### src/rtl/multiplier_seq_nbit.sv
// multiplier_seq_nbit: sequential radix-2 shift-add multiplier with a start/done
// handshake. It produces the full 2N-bit product and an N-bit truncated result
// with ALU-style status flags. The multiply takes N cycles from the start edge.
// Optional feature macro MULTIPLIER_SIGNED_EN enables two's-complement operation
// through signed_mode. Without the macro, signed_mode is ignored and every
// operation is unsigned.
module multiplier_seq_nbit #(
    parameter int unsigned N = 4
) (
    input  logic             clk,
    input  logic             rst,
    input  logic             start,
    input  logic             signed_mode,
    input  logic [N-1:0]     A,
    input  logic [N-1:0]     B,
    output logic             busy,
    output logic             done,
    output logic [2*N-1:0]   product,
    output logic [N-1:0]     result,
    output logic             overflow,
    output logic             zero,
    output logic             carry_out,
    output logic             negative
);

    localparam int unsigned PW = 2 * N;
    localparam int unsigned MW = N + 1;
    localparam int unsigned CW = $clog2(N);

    typedef enum logic [1:0] {
        S_IDLE = 2'd0,
        S_CALC = 2'd1,
        S_DONE = 2'd2
    } state_t;

    state_t          state;
    state_t          state_nxt;
    logic            launch_c;
    logic            last_c;

    logic [PW-1:0]   mcand;
    logic [MW-1:0]   mplier;
    logic [PW-1:0]   acc;
    logic [CW-1:0]   cnt;

    logic [MW-1:0]   a_mag_c;
    logic [MW-1:0]   b_mag_c;
    logic [PW-1:0]   acc_nxt_c;
    logic [PW-1:0]   prod_c;
    logic            ovf_c;
    logic            cry_c;

`ifdef MULTIPLIER_SIGNED_EN
    logic            neg_q;
    logic            sm_q;
    logic            neg_c;
    logic [MW-1:0]   a_ext_c;
    logic [MW-1:0]   b_ext_c;

    // Operand magnitudes are one bit wider so the most-negative value stays positive.
    always_comb begin
        a_ext_c = {signed_mode & A[N-1], A};
        b_ext_c = {signed_mode & B[N-1], B};
        a_mag_c = a_ext_c[N] ? -a_ext_c : a_ext_c;
        b_mag_c = b_ext_c[N] ? -b_ext_c : b_ext_c;
        neg_c   = signed_mode & (A[N-1] ^ B[N-1]);
    end

    // Final accumulate, sign restore and flag derivation for the last iteration.
    always_comb begin
        acc_nxt_c = acc + (mplier[0] ? mcand : '0);
        prod_c    = neg_q ? -acc_nxt_c : acc_nxt_c;
        if (sm_q) begin
            ovf_c = !((&prod_c[PW-1:N-1]) | ~(|prod_c[PW-1:N-1]));
            cry_c = 1'b0;
        end else begin
            ovf_c = |prod_c[PW-1:N];
            cry_c = |prod_c[PW-1:N];
        end
    end
`else
    logic            unused_signed_mode;
    assign unused_signed_mode = signed_mode;

    // Unsigned-only build: operands are used as they are.
    always_comb begin
        a_mag_c = {1'b0, A};
        b_mag_c = {1'b0, B};
    end

    // Final accumulate and flag derivation for the last iteration.
    always_comb begin
        acc_nxt_c = acc + (mplier[0] ? mcand : '0);
        prod_c    = acc_nxt_c;
        ovf_c     = |prod_c[PW-1:N];
        cry_c     = |prod_c[PW-1:N];
    end
`endif

    // State register.
    always_ff @(posedge clk) begin
        if (rst) state <= S_IDLE;
        else     state <= state_nxt;
    end

    // Next-state logic, start acceptance and detection of the last iteration.
    always_comb begin
        state_nxt = state;
        launch_c  = 1'b0;
        last_c    = 1'b0;
        case (state)
            S_IDLE: begin
                if (start) begin
                    launch_c  = 1'b1;
                    state_nxt = S_CALC;
                end
            end
            S_CALC: begin
                if (cnt == CW'(N - 1)) begin
                    last_c    = 1'b1;
                    state_nxt = S_DONE;
                end
            end
            S_DONE: begin
                if (start) begin
                    launch_c  = 1'b1;
                    state_nxt = S_CALC;
                end else begin
                    state_nxt = S_IDLE;
                end
            end
            default: state_nxt = S_IDLE;
        endcase
    end

    // Datapath: capture operands, iterate, and register outputs on the edge entering DONE.
    always_ff @(posedge clk) begin
        if (rst) begin
            busy      <= 1'b0;
            done      <= 1'b0;
            mcand     <= '0;
            mplier    <= '0;
            acc       <= '0;
            cnt       <= '0;
            product   <= '0;
            result    <= '0;
            overflow  <= 1'b0;
            zero      <= 1'b1;
            carry_out <= 1'b0;
            negative  <= 1'b0;
`ifdef MULTIPLIER_SIGNED_EN
            neg_q     <= 1'b0;
            sm_q      <= 1'b0;
`endif
        end else begin
            busy <= (state_nxt == S_CALC);
            done <= (state_nxt == S_DONE);
            if (launch_c) begin
                mcand  <= PW'(a_mag_c);
                mplier <= b_mag_c;
                acc    <= '0;
                cnt    <= '0;
`ifdef MULTIPLIER_SIGNED_EN
                neg_q  <= neg_c;
                sm_q   <= signed_mode;
`endif
            end else if (state == S_CALC) begin
                acc    <= acc_nxt_c;
                mcand  <= mcand << 1;
                mplier <= mplier >> 1;
                cnt    <= cnt + CW'(1);
                if (last_c) begin
                    product   <= prod_c;
                    result    <= prod_c[N-1:0];
                    overflow  <= ovf_c;
                    carry_out <= cry_c;
                    zero      <= ~(|prod_c[N-1:0]);
                    negative  <= prod_c[N-1];
                end
            end
        end
    end

endmodule

### config.mk
export PLATFORM = ihp-sg13g2
export DESIGN_NAME = multiplier_seq_nbit
export DESIGN_NICKNAME = d
export VERILOG_FILES = /design/src/rtl/multiplier_seq_nbit.sv
export SDC_FILE = /design/constraint.sdc
export NUM_CORES = 1
export LEC_CHECK = 0
export ABC_AREA = 0
export BUFFER_PORTS_ARGS = -buffer_cell sg13g2_buf_4
export CAP_MARGIN = 20
export CORE_AREA = 18 18 112 92
export DETAILED_ROUTE_END_ITERATION = 8
export DIE_AREA = 0 0 130 110
export PLACE_DENSITY_LB_ADDON = 0.25
export SYNTH_ARGS = -nofsm -noshare
export SYNTH_HDL_FRONTEND = slang
export SYNTH_SLANG_ARGS = --single-unit
### constraint.sdc
create_clock -name clk -period 1.45 [get_ports clk]
set_input_delay 0.145 -clock clk [delete_from_list [all_inputs] [get_ports clk]]
set_output_delay 0.145 -clock clk [all_outputs]
set_load 0.01 [all_outputs]
==> reports/summary.txt, run 1 <==
fillcell total - 341
Multi-input gate area - 1880 um2
max-cap viol count - 0
max-slew violations - 0
Tmin final - 1410 ps
Reg area - 1680 um2
post-synthesis area per instance - 14.4 um2
vias - 1859
CP Launch Type - flop
post-synth top area cell - dfrbpq_1
drt drc - 0
R2R Setup Slk - 40 ps
max-fanout violation count - 0
Final Hold Viols - 0
CTS buffer count - 9
post-synthesis cell count - 260
hold path cells - 2
Die Area - 14300 um2
CTS hold repair buffers - 0
CTS tree - done
status - finished, final reports clean
RSZ-0062 raised after global routing - yes
Tapcells - 0
worst path bufs/invs - 1
Worst Path Required - 1550 ps
Antenna Violating Nets Remaining - 0
synth top area cells - dfrbpq_1 (45%), nor2_1 (8.0%), nand2_1 (7.8%)
post-detail-place hpwl - 5.40 mm
path type of the worst min-delay path - primary input to flop
fmax - 0.710 GHz
hold endpoint - product[6]
worst-case clock buffer depth - 2
Die W - 130 um
Clock Skew - 6.40 ps
htree depth - 3
Area growth, synth to finish - 23.3%
Rel. slew slack - 90.2%
global-route wire length before repair - 11.4 mm
peak supply drop - 4600 uV
Initial Util - 55.7%
final wirelength - 6.91 mm
port bufs - 28
CP peak stage delay - 210 ps
Initial DRT Pass Iterations - 4
first-iteration detailed-routing DRC count - 99
Yosys warnings - 1
Root Driver - buf_4
Synth Register Bits - 34
area share of the largest cell type after synthesis - 44.5%
Reg2Reg Launch Point - acc[0]
Reg clk slew, reported paths - 40 ps
GRT Util Overall - 6.99%
GRT overflow - 0
count of final setup violators - 0
CP Capture Type - flop
row count - 19
share of cells above drive strength 1 - 15.3%
I/O pin count - 30
sequential area share after synthesis - 44.5%
Worst-Skew Late Latency - 220 ps
cell leakage power - 154 nW
Worst path top cell family by delay - compound AO/OA/AOI/OAI gates
GP Congestion - 0.471
Crit Path Max Fanout - 5
Avg Vias per Cell - 5.37
Top FF cell, synth - dfrbpq_1
TNS Setup - 0 ps
hold_sp - rst
vias in the first global route - 1875
total power - 1.92 mW
per-cell routed wire length - 20.0 um
Worst path slowest cell - dfrbpq_2
largest net degree at the start of global routing - 9
Critical Path, Cell by Cell - a21oi_2 > nor3_2 > a221oi_1 > or3_1 > a221oi_1 > buf_1 > a21oi_1 > xnor2_1 > nor2_1
Crit path top cell by count - a221oi_1
slew at the pin with the worst max-slew slack - 245 ps
Power Density - 416 nW/um2
Clock Sinks - 34
commonest cells in the synthesized netlist - nor2_1 (41), nand2_1 (40), dfrbpq_1 (34)
most frequent cell after synthesis - nor2_1
DIE HEIGHT - 110 um
core area - 6720 um2
Final Core Density - 68.6%
fin crit share - 97.1%
Crit Path Class - flop to flop
reg2reg end - acc[7]
Post-Syn Area - 3740 um2
fin nets - 354
Register-to-Register Path Depth - 9
arrival time at the worst endpoint - 1510 ps
initial antenna violation count - 0
ANT cells - 0
Cell variety after synth - 28
[cell families (layout without fill, tap and decap cells)]
group,Yosys count,in the layout,share of synthesized area [%]
buf+inv,24,77,5.24
other cells,1,34,0.194
compound gates,53,53,13.9
mux,2,2,0.970
simple gates,126,126,27.4
xor+xnor,20,20,7.76
flops,34,34,44.5
[worst reg2reg max path, delay by kind of cell (launching register included)]
kind / cells / stage delay, ps
compound gates: 4 / 500
simple gates: 3 / 340
flops: 1 / 210
buf+inv: 1 / 130
xor+xnor: 1 / 110
[registers in the layout (all words and copies together) (netlist names)]
signal and count:
acc 8, mcand 8, product 8, mplier 4, cnt 2, busy 1
carry_out 1, state 1, zero 1
[final cells by class]
cell class                 instances  area share [%]
sequential                        34            36.3
multi-input combinational        201            40.8
clock buffer                       9            2.83
inverter                           7           0.826
tie                               34            5.35
timing repair buffer              55            13.1
clock inverter                     6           0.708
[report_power, final]
group          internal, mW  switching [mW]  total [mW]
combinational        0.0527          0.0875       0.140
clock                 0.239           0.229       0.469
sequential             1.29          0.0168        1.31
total                  1.59           0.334        1.92
[how the worst max path moves through the flow]
stage	startpoint	endpoint	slack, ps	cells after the start
2_1_floorplan	mcand[0]	carry_out	180	8
3_3_place_gp	acc[0]	carry_out	70	8
3_5_place_dp	acc[0]	carry_out	30	8
4_1_cts	acc[0]	carry_out	20	8
5_1_grt	acc[0]	carry_out	-100	8
6_report	acc[0]	acc[7]	40	9
[per-layer routing]
metal	wire (um)	GRT usage (%)	vias up	part of all wire [%]
Metal5	0	0	-	0
Metal3	2880	10.2	34	42
Metal2	3910	19.1	803	57
Metal1	-	-	1022	-
Metal4	121	0	0	1.8
[timing repair]
| item | in CTS | in global routing |
|---|---|---|
| setup buffers | 0 | 6 |
| resized for setup | 0 | 8 |
| endpoints found under the setup margin | 0 | 6 |
[per-stage QoR]
| stage | cell area [um2] | hold WS, ps | worst slack, ps | cells |
|---|---|---|---|---|
| 2_1_floorplan | 3980 | 269 | 185 | 293 |
| 3_3_place_gp | 4380 | 284 | 66.2 | 325 |
| 3_5_place_dp | 4380 | 286 | 29.4 | 325 |
| 4_1_cts | 4550 | 67.9 | 20.7 | 340 |
| 5_1_grt | 4610 | 57.7 | -95.6 | 346 |
| 6_report | 4610 | 75.8 | 41.8 | 346 |
[cells in the final DEF (no fill, tap or decap), types with 2 or more instances in the layout]
cell type,instances
nor2_1,41
nand2_1,39
buf_4,37
tiehi,34
dfrbpq_1,28
buf_1,25
a21oi_1,23
o21ai_1,20
xnor2_1,15
inv_1,13
nor3_1,9
nand3_1,9
and2_1,6
dfrbpq_2,6
nand2b_1,5
xor2_1,5
nor2b_1,4
a21oi_2,3
or2_1,3
a221oi_1,3
nor2_2,2
nor3_2,2
or3_1,2
mux2_1,2
a22oi_1,2
a21o_1,2
nand4_1,2
buf_2,2
Power figures use the tool's default switching activity.
==> run 2, diff against run 1 <==
--- a/config.mk
+++ b/config.mk
@@ -8,9 +8,9 @@
 export ABC_AREA = 0
 export BUFFER_PORTS_ARGS = -buffer_cell sg13g2_buf_4
 export CAP_MARGIN = 20
-export CORE_AREA = 18 18 112 92
+export CORE_AREA = 18 18 148 119
 export DETAILED_ROUTE_END_ITERATION = 8
-export DIE_AREA = 0 0 130 110
+export DIE_AREA = 0 0 166 137
 export PLACE_DENSITY_LB_ADDON = 0.25
 export SYNTH_ARGS = -nofsm -noshare
 export SYNTH_HDL_FRONTEND = slang
==> run 2 against run 1 <==
  * Maximum frequency is 4.5% higher
  * Flip-flop and latch count did not move
  * Via count decreased by 1.5%
  * Sequential power barely moved
  * Cell count is 0.58% higher
  * Setup slack improved by 61 ps
  * First-iteration DRC count up 9.1%
  * Sequential share of layout area down 0.075 points
  * Clock skew fell by 1.3 ps
  * Clock-buffer cell count unchanged
  * Hold slack worse by 17 ps
  * Die area is 59% higher
  * Highest routed layer unchanged
==> reports/summary.txt, run 2 (same netlist as run 1, synthesis figures left out) <==
Tapcells - 0 (unchanged)
Reg2Reg Launch Point - mcand[0]
drt drc - 0 (unchanged)
Rel. slew slack - 91.2% (+1.0 points)
P_sw - 354 uW (+6.1%)
most common cell after layout, fill and taps aside - nor2_1
CTS hold repair buffers - 0 (unchanged)
row count - 26 (+7)
fin nets - 356 (+0.56%)
Final Core Density - 36.3% (-32 points)
vias - 1832 (-1.5%)
initial antenna violation count - 0 (unchanged)
design area - 4630 um2 (+0.31%)
slew at the pin with the worst max-slew slack - 220 ps (-25.1 ps)
fillcell total - 845 (+150%)
port bufs - 28 (unchanged)
Net Sw Frac - 18.2% (+0.86 points)
per-cell routed wire length - 21.0 um (+5.2%)
cell leakage power - 521 nW (+240%)
max-slew violations - 0 (unchanged)
Avg Vias per Cell - 5.26 (-2.0%)
CP startpoint - mcand[0]
GP Congestion - 0.477 (+1.1%)
vias in the first global route - 1908 (+1.8%)
CTS tree - done
first-iteration detailed-routing DRC count - 108 (+9.1%)
Worst Path Required - 1560 ps (about the same)
Antenna Violating Nets Remaining - 0 (unchanged)
Int Pwr - 1.59 mW (about the same)
CTS buffer count - 9 (unchanged)
Area growth, synth to finish - 23.7%
Cell Area, Placed - 4430 um2 (+0.95%)
leading registers by flop count - acc x8, mcand x8, product x8
arrival time at the worst endpoint - 1450 ps (-60 ps)
Clock Sinks - 34 (unchanged)
GRT overflow - 0 (unchanged)
CP Launch Type - flop
hold_sp - rst
Clk pwr share - 25.2% (+0.8 points)
Die Area - 22700 um2 (+59%)
fin crit share - 92.9% (-4.2 points)
post-detail-place hpwl - 5.86 mm (+8.4%)
Reg clk slew, reported paths - 40 ps (about the same)
share of cells above drive strength 1 - 15.5% (+0.20 points)
ANT cells - 0 (unchanged)
max-cap viol count - 0 (unchanged)
Crit Path Class - flop to flop
largest net degree at the start of global routing - 9 (unchanged)
I/O pin count - 30 (unchanged)
Clock Skew - 5.06 ps (-1.34 ps)
count of final setup violators - 0 (unchanged)
worst-case clock buffer depth - 2 (unchanged)
GRT Util Overall - 4.52% (-2.5 points)
max-fanout violation count - 0 (unchanged)
CP Capture Type - flop
Seq pwr share - 67.5% (-0.8 points)
commonest cells after routing, fill and taps aside - nor2_1 (40), nand2_1 (39), buf_4 (37)
htree depth - 3 (unchanged)
final wirelength - 7.31 mm (+5.8%)
fmax - 0.742 GHz (+4.5%)
Initial Util - 29.4% (-26 points)
TNS Setup - 0 ps (unchanged)
global-route wire length before repair - 11.5 mm (+0.95%)
Crit Path Max Fanout - 5 (unchanged)
peak supply drop - 17900 uV (+290%)
status - finished, final reports clean
Die W - 166 um (+28%)
Final Hold Viols - 0 (unchanged)
path type of the worst min-delay path - primary input to flop
Initial DRT Pass Iterations - 4 (unchanged)
DIE HEIGHT - 137 um (+25%)
Power Density - 420 nW/um2 (+0.81%)
total power - 1.94 mW (+1.1%)
Fin Hold WS - 59.2 ps (-16.6 ps)
Gate power share - 7.3% (about the same)
Worst-Skew Late Latency - 230 ps (about the same)
Tmin final - 1350 ps (-61.0 ps)
Root Driver - buf_4
core area - 12700 um2 (+89%)
==> run 2: cell count changes in the layout (fill, tap and decap cells not counted), sizes merged <==
cell  before  now
buf       64   66
==> run 2: cell type report <==
cell class | instances | area, um2 | share of cell area, %
tie cells | 34 | 247 | 5.33
multi-input cells | 201 | 1880 | 40.7
flip-flops and latches | 34 | 1680 | 36.3
repair buffers | 57 | 619 | 13.4
clock inverters | 6 | 32.7 | 0.706
clock buffers | 9 | 131 | 2.82
inverters | 7 | 38.1 | 0.824
==> run 2: through the flow <==
step | worst slack [ps] | std cells
finish | 103 | 348
detailed placement | 36.1 | 331
floorplan | 185 | 293
global placement | 69.8 | 331
CTS | 17.2 | 346
global route | -0.765 | 348
==> run 2: critical path, stage by stage, from the launching register on <==
cell and delay [ps]:
dfrbpq_2 210, a21oi_2 100, nor3_2 110, a21oi_2 100, o21ai_1 150, mux2_1 200
xnor2_1 160, nor3_2 110, a21oi_1 70
==> run 2: layer usage <==
metal   global-route usage [%]  up-vias  wire length, um
Metal5                       0        -                0
Metal4                  0.0398        0               66
Metal3                    8.11       24             3610
Metal2                    10.2      788             3640
Metal1                       -     1020                -
==> run 2: worst paths after layout <==
kind / end / slack [ps] / cells past startpoint
worst max-delay path: carry_out / 100 / 8
worst min-delay path: product[6] / 60 / 2
worst max register to register: carry_out / 100 / 8
worst min register to register: product[7] / 300 / 2
==> run 2: timing repair <==
item	in CTS	in global routing
endpoints found under the hold margin	0	0
setup endpoints to repair	0	7
gates resized for setup	0	10
setup buffers	0	2
==> run 2: power by group through the flow <==
stage / Clock (mW) / Combinational (mW) / Sequential [mW]
after floorplan: 0 / 0.100 / 1.32
final: 0.490 / 0.141 / 1.31
after global placement: 0 / 0.140 / 1.32
after detailed placement: 0 / 0.141 / 1.32
after CTS: 0.508 / 0.142 / 1.31
after global routing: 0.547 / 0.161 / 1.31
==> run 3, diff against run 2 <==
--- a/config.mk
+++ b/config.mk
@@ -5,12 +5,12 @@
 export SDC_FILE = /design/constraint.sdc
 export NUM_CORES = 1
 export LEC_CHECK = 0
-export ABC_AREA = 0
+export ABC_AREA = 1
 export BUFFER_PORTS_ARGS = -buffer_cell sg13g2_buf_4
 export CAP_MARGIN = 20
-export CORE_AREA = 18 18 148 119
+export CORE_AREA = 18 18 137 110
 export DETAILED_ROUTE_END_ITERATION = 8
-export DIE_AREA = 0 0 166 137
+export DIE_AREA = 0 0 155 128
 export PLACE_DENSITY_LB_ADDON = 0.25
 export SYNTH_ARGS = -nofsm -noshare
 export SYNTH_HDL_FRONTEND = slang
==> run 3 against run 2 <==
  * Core utilization grew 0.23 points
  * Die area decreased by 13%
  * Routed wire length decreased by 26%
  * Critical endpoint is now acc[7]
  * Design area decreased by 15%
  * Cell count is 20% lower
  * Clock skew is essentially flat
  * Hold slack better by 2.3 ps
  * Sequential share of layout area rose by 6.1 points
  * Clock-buffer cell count unchanged
  * Sequential power about the same
  * Highest routed layer unchanged
  * Global-route usage shrank 0.35 points
==> reports/summary.txt, run 3 <==
status - finished, final reports clean
count of final setup violators - 0 (unchanged)
Crit Path Max Fanout - 6 (+1)
Reg2Reg Launch Point - mplier[0]
global-route wire length before repair - 8.99 mm (-22%)
peak supply drop - 4060 uV (-77%)
pre-CTS setup slack - 31.9 ps (-4.15 ps)
leading registers by flop count - acc x8, mcand x8, product x8
row count - 24 (-7.7%)
per-cell routed wire length - 19.5 um (-7.1%)
CTS hold repair buffers - 0 (unchanged)
most frequent cell after synthesis - dfrbpq_1
Avg Vias per Cell - 5.08 (-3.4%)
arrival time at the worst endpoint - 1400 ps (-50 ps)
Tmin final - 1290 ps (-53.8 ps)
Post-Syn Area - 3090 um2 (-17%)
CP Capture Type - flop
Worst path slowest cell - dfrbpq_2
largest family of logic cells by synthesized area - compound AO/OA/AOI/OAI gates
post-synthesis area per instance - 15.7 um2 (+8.9%)
Area growth, synth to finish - 27.3%
fraction of the mapped netlist area in simple logic gates - 15.1% (-12 points)
DIE HEIGHT - 128 um (-6.6%)
ANT cells - 0 (unchanged)
Die Area - 19800 um2 (-13%)
Power Density - 498 nW/um2 (+19%)
commonest cells after routing, fill and taps aside - buf_4 (37), tiehi (34), dfrbpq_1 (33)
path type of the worst min-delay path - primary input to flop
CP Launch Type - flop
Net Sw Frac - 17.8% (-0.46 points)
drt drc - 0 (unchanged)
initial antenna violation count - 0 (unchanged)
hold_sp - rst
Seq pwr share - 68.1% (+0.6 points)
GP Congestion - 0.487 (+2.3%)
Crit Path Class - flop to flop
area share of the largest cell type after synthesis - 53.9% (+9.4 points)
Tapcells - 0 (unchanged)
Final WS setup - 157 ps (+53.8 ps)
slew at the pin with the worst max-slew slack - 315 ps (+95.0 ps)
Worst path top cell family by delay - simple AND/OR/NAND/NOR gates
Reg area - 1670 um2 (-0.65%)
post-synth top area cell - dfrbpq_1
Synth Register Bits - 34 (unchanged)
Gate power share - 7.7% (+0.4 points)
hold endpoint - mplier[2]
max-slew violations - 0 (unchanged)
max-fanout violation count - 0 (unchanged)
CTS buffer count - 9 (unchanged)
Int Pwr - 1.61 mW (+1.4%)
Fin Hold WS - 61.4 ps (+2.26 ps)
core area - 10800 um2 (-16%)
Rel. slew slack - 87.4% (-3.8 points)
cell leakage power - 441 nW (-16%)
post-synthesis xor/xnor area fraction - 3.76% (-4.0 points)
CP peak stage delay - 220 ps (about the same)
commonest cells in the synthesized netlist - dfrbpq_1 (34), a21oi_1 (31), o21ai_1 (30)
WL Metal4 - 4 um (-94%)
first-iteration detailed-routing DRC count - 52 (-52%)
fmax - 0.773 GHz (+4.2%)
fin crit share - 89.2% (-3.7 points)
max-cap viol count - 0 (unchanged)
Initial DRT Pass Iterations - 3 (-1)
sequential area share after synthesis - 53.9% (+9.4 points)
Root Driver - buf_4
Antenna Violating Nets Remaining - 0 (unchanged)
Multi-input gate area - 1200 um2 (-36%)
Metal3 wire length - 2.57 mm (-29%)
Clock Sinks - 34 (unchanged)
share of cells above drive strength 1 - 18.4% (+2.9 points)
post-detail-place hpwl - 4.27 mm (-27%)
Clock Skew - 4.68 ps (-0.383 ps)
final wirelength - 5.41 mm (-26%)
Die W - 155 um (-6.6%)
Cell variety after synth - 20 (-29%)
Critical Path, Cell by Cell - nand3_1 > o21ai_1 > nand2_1 > nand2_2 > nand2_2 > nand2_2 > nand2_2 > nand2_2 > nand2_2 > nand2_2 > nand2_2 > nand2_1 > nand2_1 > nand2_2 > a21oi_1
most common cell after layout, fill and taps aside - buf_4
compound-cell area share of the yosys netlist - 20.0% (+6.2 points)
mux share of post-synthesis cell area - 0% (-0.97 points)
worst-case clock buffer depth - 2 (unchanged)
reg2reg end - acc[7]
port bufs - 28 (unchanged)
worst path bufs/invs - 0 (unchanged)
WL Metal2 - 2.83 mm (-22%)
vias in the first global route - 1534 (-20%)
I/O pin count - 30 (unchanged)
GRT overflow - 0 (unchanged)
Yosys warnings - 1 (unchanged)
Crit path top cell by count - nand2_2
Reg clk slew, reported paths - 40 ps (about the same)
Worst-Skew Late Latency - 230 ps (about the same)
fillcell total - 720 (-15%)
Clk pwr share - 24.2% (-1.0 points)
Top FF cell, synth - dfrbpq_1
fin nets - 285 (-20%)
CTS tree - done
Final Hold Viols - 0 (unchanged)
P_sw - 348 uW (-1.7%)
Register-to-Register Path Depth - 15 (+7)
htree depth - 3 (unchanged)
Worst Path Required - 1550 ps (about the same)
largest net degree at the start of global routing - 9 (unchanged)
Initial Util - 28.7% (-0.66 points)
GRT Util Overall - 4.17% (-0.35 points)
hold path cells - 2 (unchanged)
synth top area cells - dfrbpq_1 (54%), a21oi_1 (9.1%), o21ai_1 (8.8%)
vias - 1408 (-23%)
post-synthesis cell count - 197 (-24%)
R2R Setup Slk - 160 ps (+50 ps)
[run 3: repair_timing]
| item | 4_1_cts | 5_1_grt |
|---|---|---|
| setup buffers | 0 | 3 |
| setup endpoints to repair | 0 | 6 |
| gates resized for setup | 0 | 4 |
[run 3: cell type report]
cell class	instances	area share, %
inverters	20	2.77
clock inverters	6	0.831
multi-input cells	128	30.6
clock buffers	9	3.32
flip-flops and latches	34	42.4
tie cells	34	6.28
repair buffers	46	13.8
[run 3: stage by stage]
| stage | std cells | util (%) | total power, mW | instance area (um2) | TNS (ps) |
|---|---|---|---|---|---|
| after global routing | 277 | 36.6 | 2.05 | 3930 | -36.8 |
| after CTS | 274 | 36.3 | 1.98 | 3900 | 0 |
| after detailed placement | 259 | 34.8 | 1.50 | 3740 | 0 |
| after global placement | 259 | 34.8 | 1.50 | 3740 | 0 |
| after floorplan | 230 | - | 1.44 | 3330 | 0 |
| final | 277 | 36.6 | 1.96 | 3930 | 0 |
[run 3: worst max-delay path by stage]
| stage | end | startpoint | cells after the start | slack [ps] |
|---|---|---|---|---|
| after CTS | acc[7] | mplier[0] | 13 | 20 |
| final | acc[7] | mplier[0] | 15 | 160 |
| after global placement | carry_out | mplier[0] | 11 | 80 |
| after global routing | carry_out | mplier[0] | 12 | -10 |
| after detailed placement | carry_out | mplier[0] | 11 | 30 |
| after floorplan | product[7] | mplier[0] | 15 | 220 |
[run 3: cells by family after synthesis]
group                  count (synthesis)
flip-flops                            34
AO/OA/AOI/OAI                         66
AND/OR/NAND/NOR                       54
other                                  1
buffers and inverters                 34
XOR/XNOR                               8
[run 3: power by group through the flow]
stage	Combinational, mW	Sequential (mW)	Clock (mW)
after floorplan	0.0987	1.34	0
after global placement	0.148	1.35	0
after detailed placement	0.148	1.35	0
after CTS	0.149	1.33	0.498
after global routing	0.174	1.34	0.542
final	0.150	1.33	0.474
[run 3: metal layers]
layer / up-vias / track usage [%] / share of wire [%]
Metal2: 600 / 10.1 / 52
Metal3: 3 / 6.98 / 48
Metal5: - / 0 / 0
Metal1: 805 / - / -
Metal4: 0 / 0 / 0.074
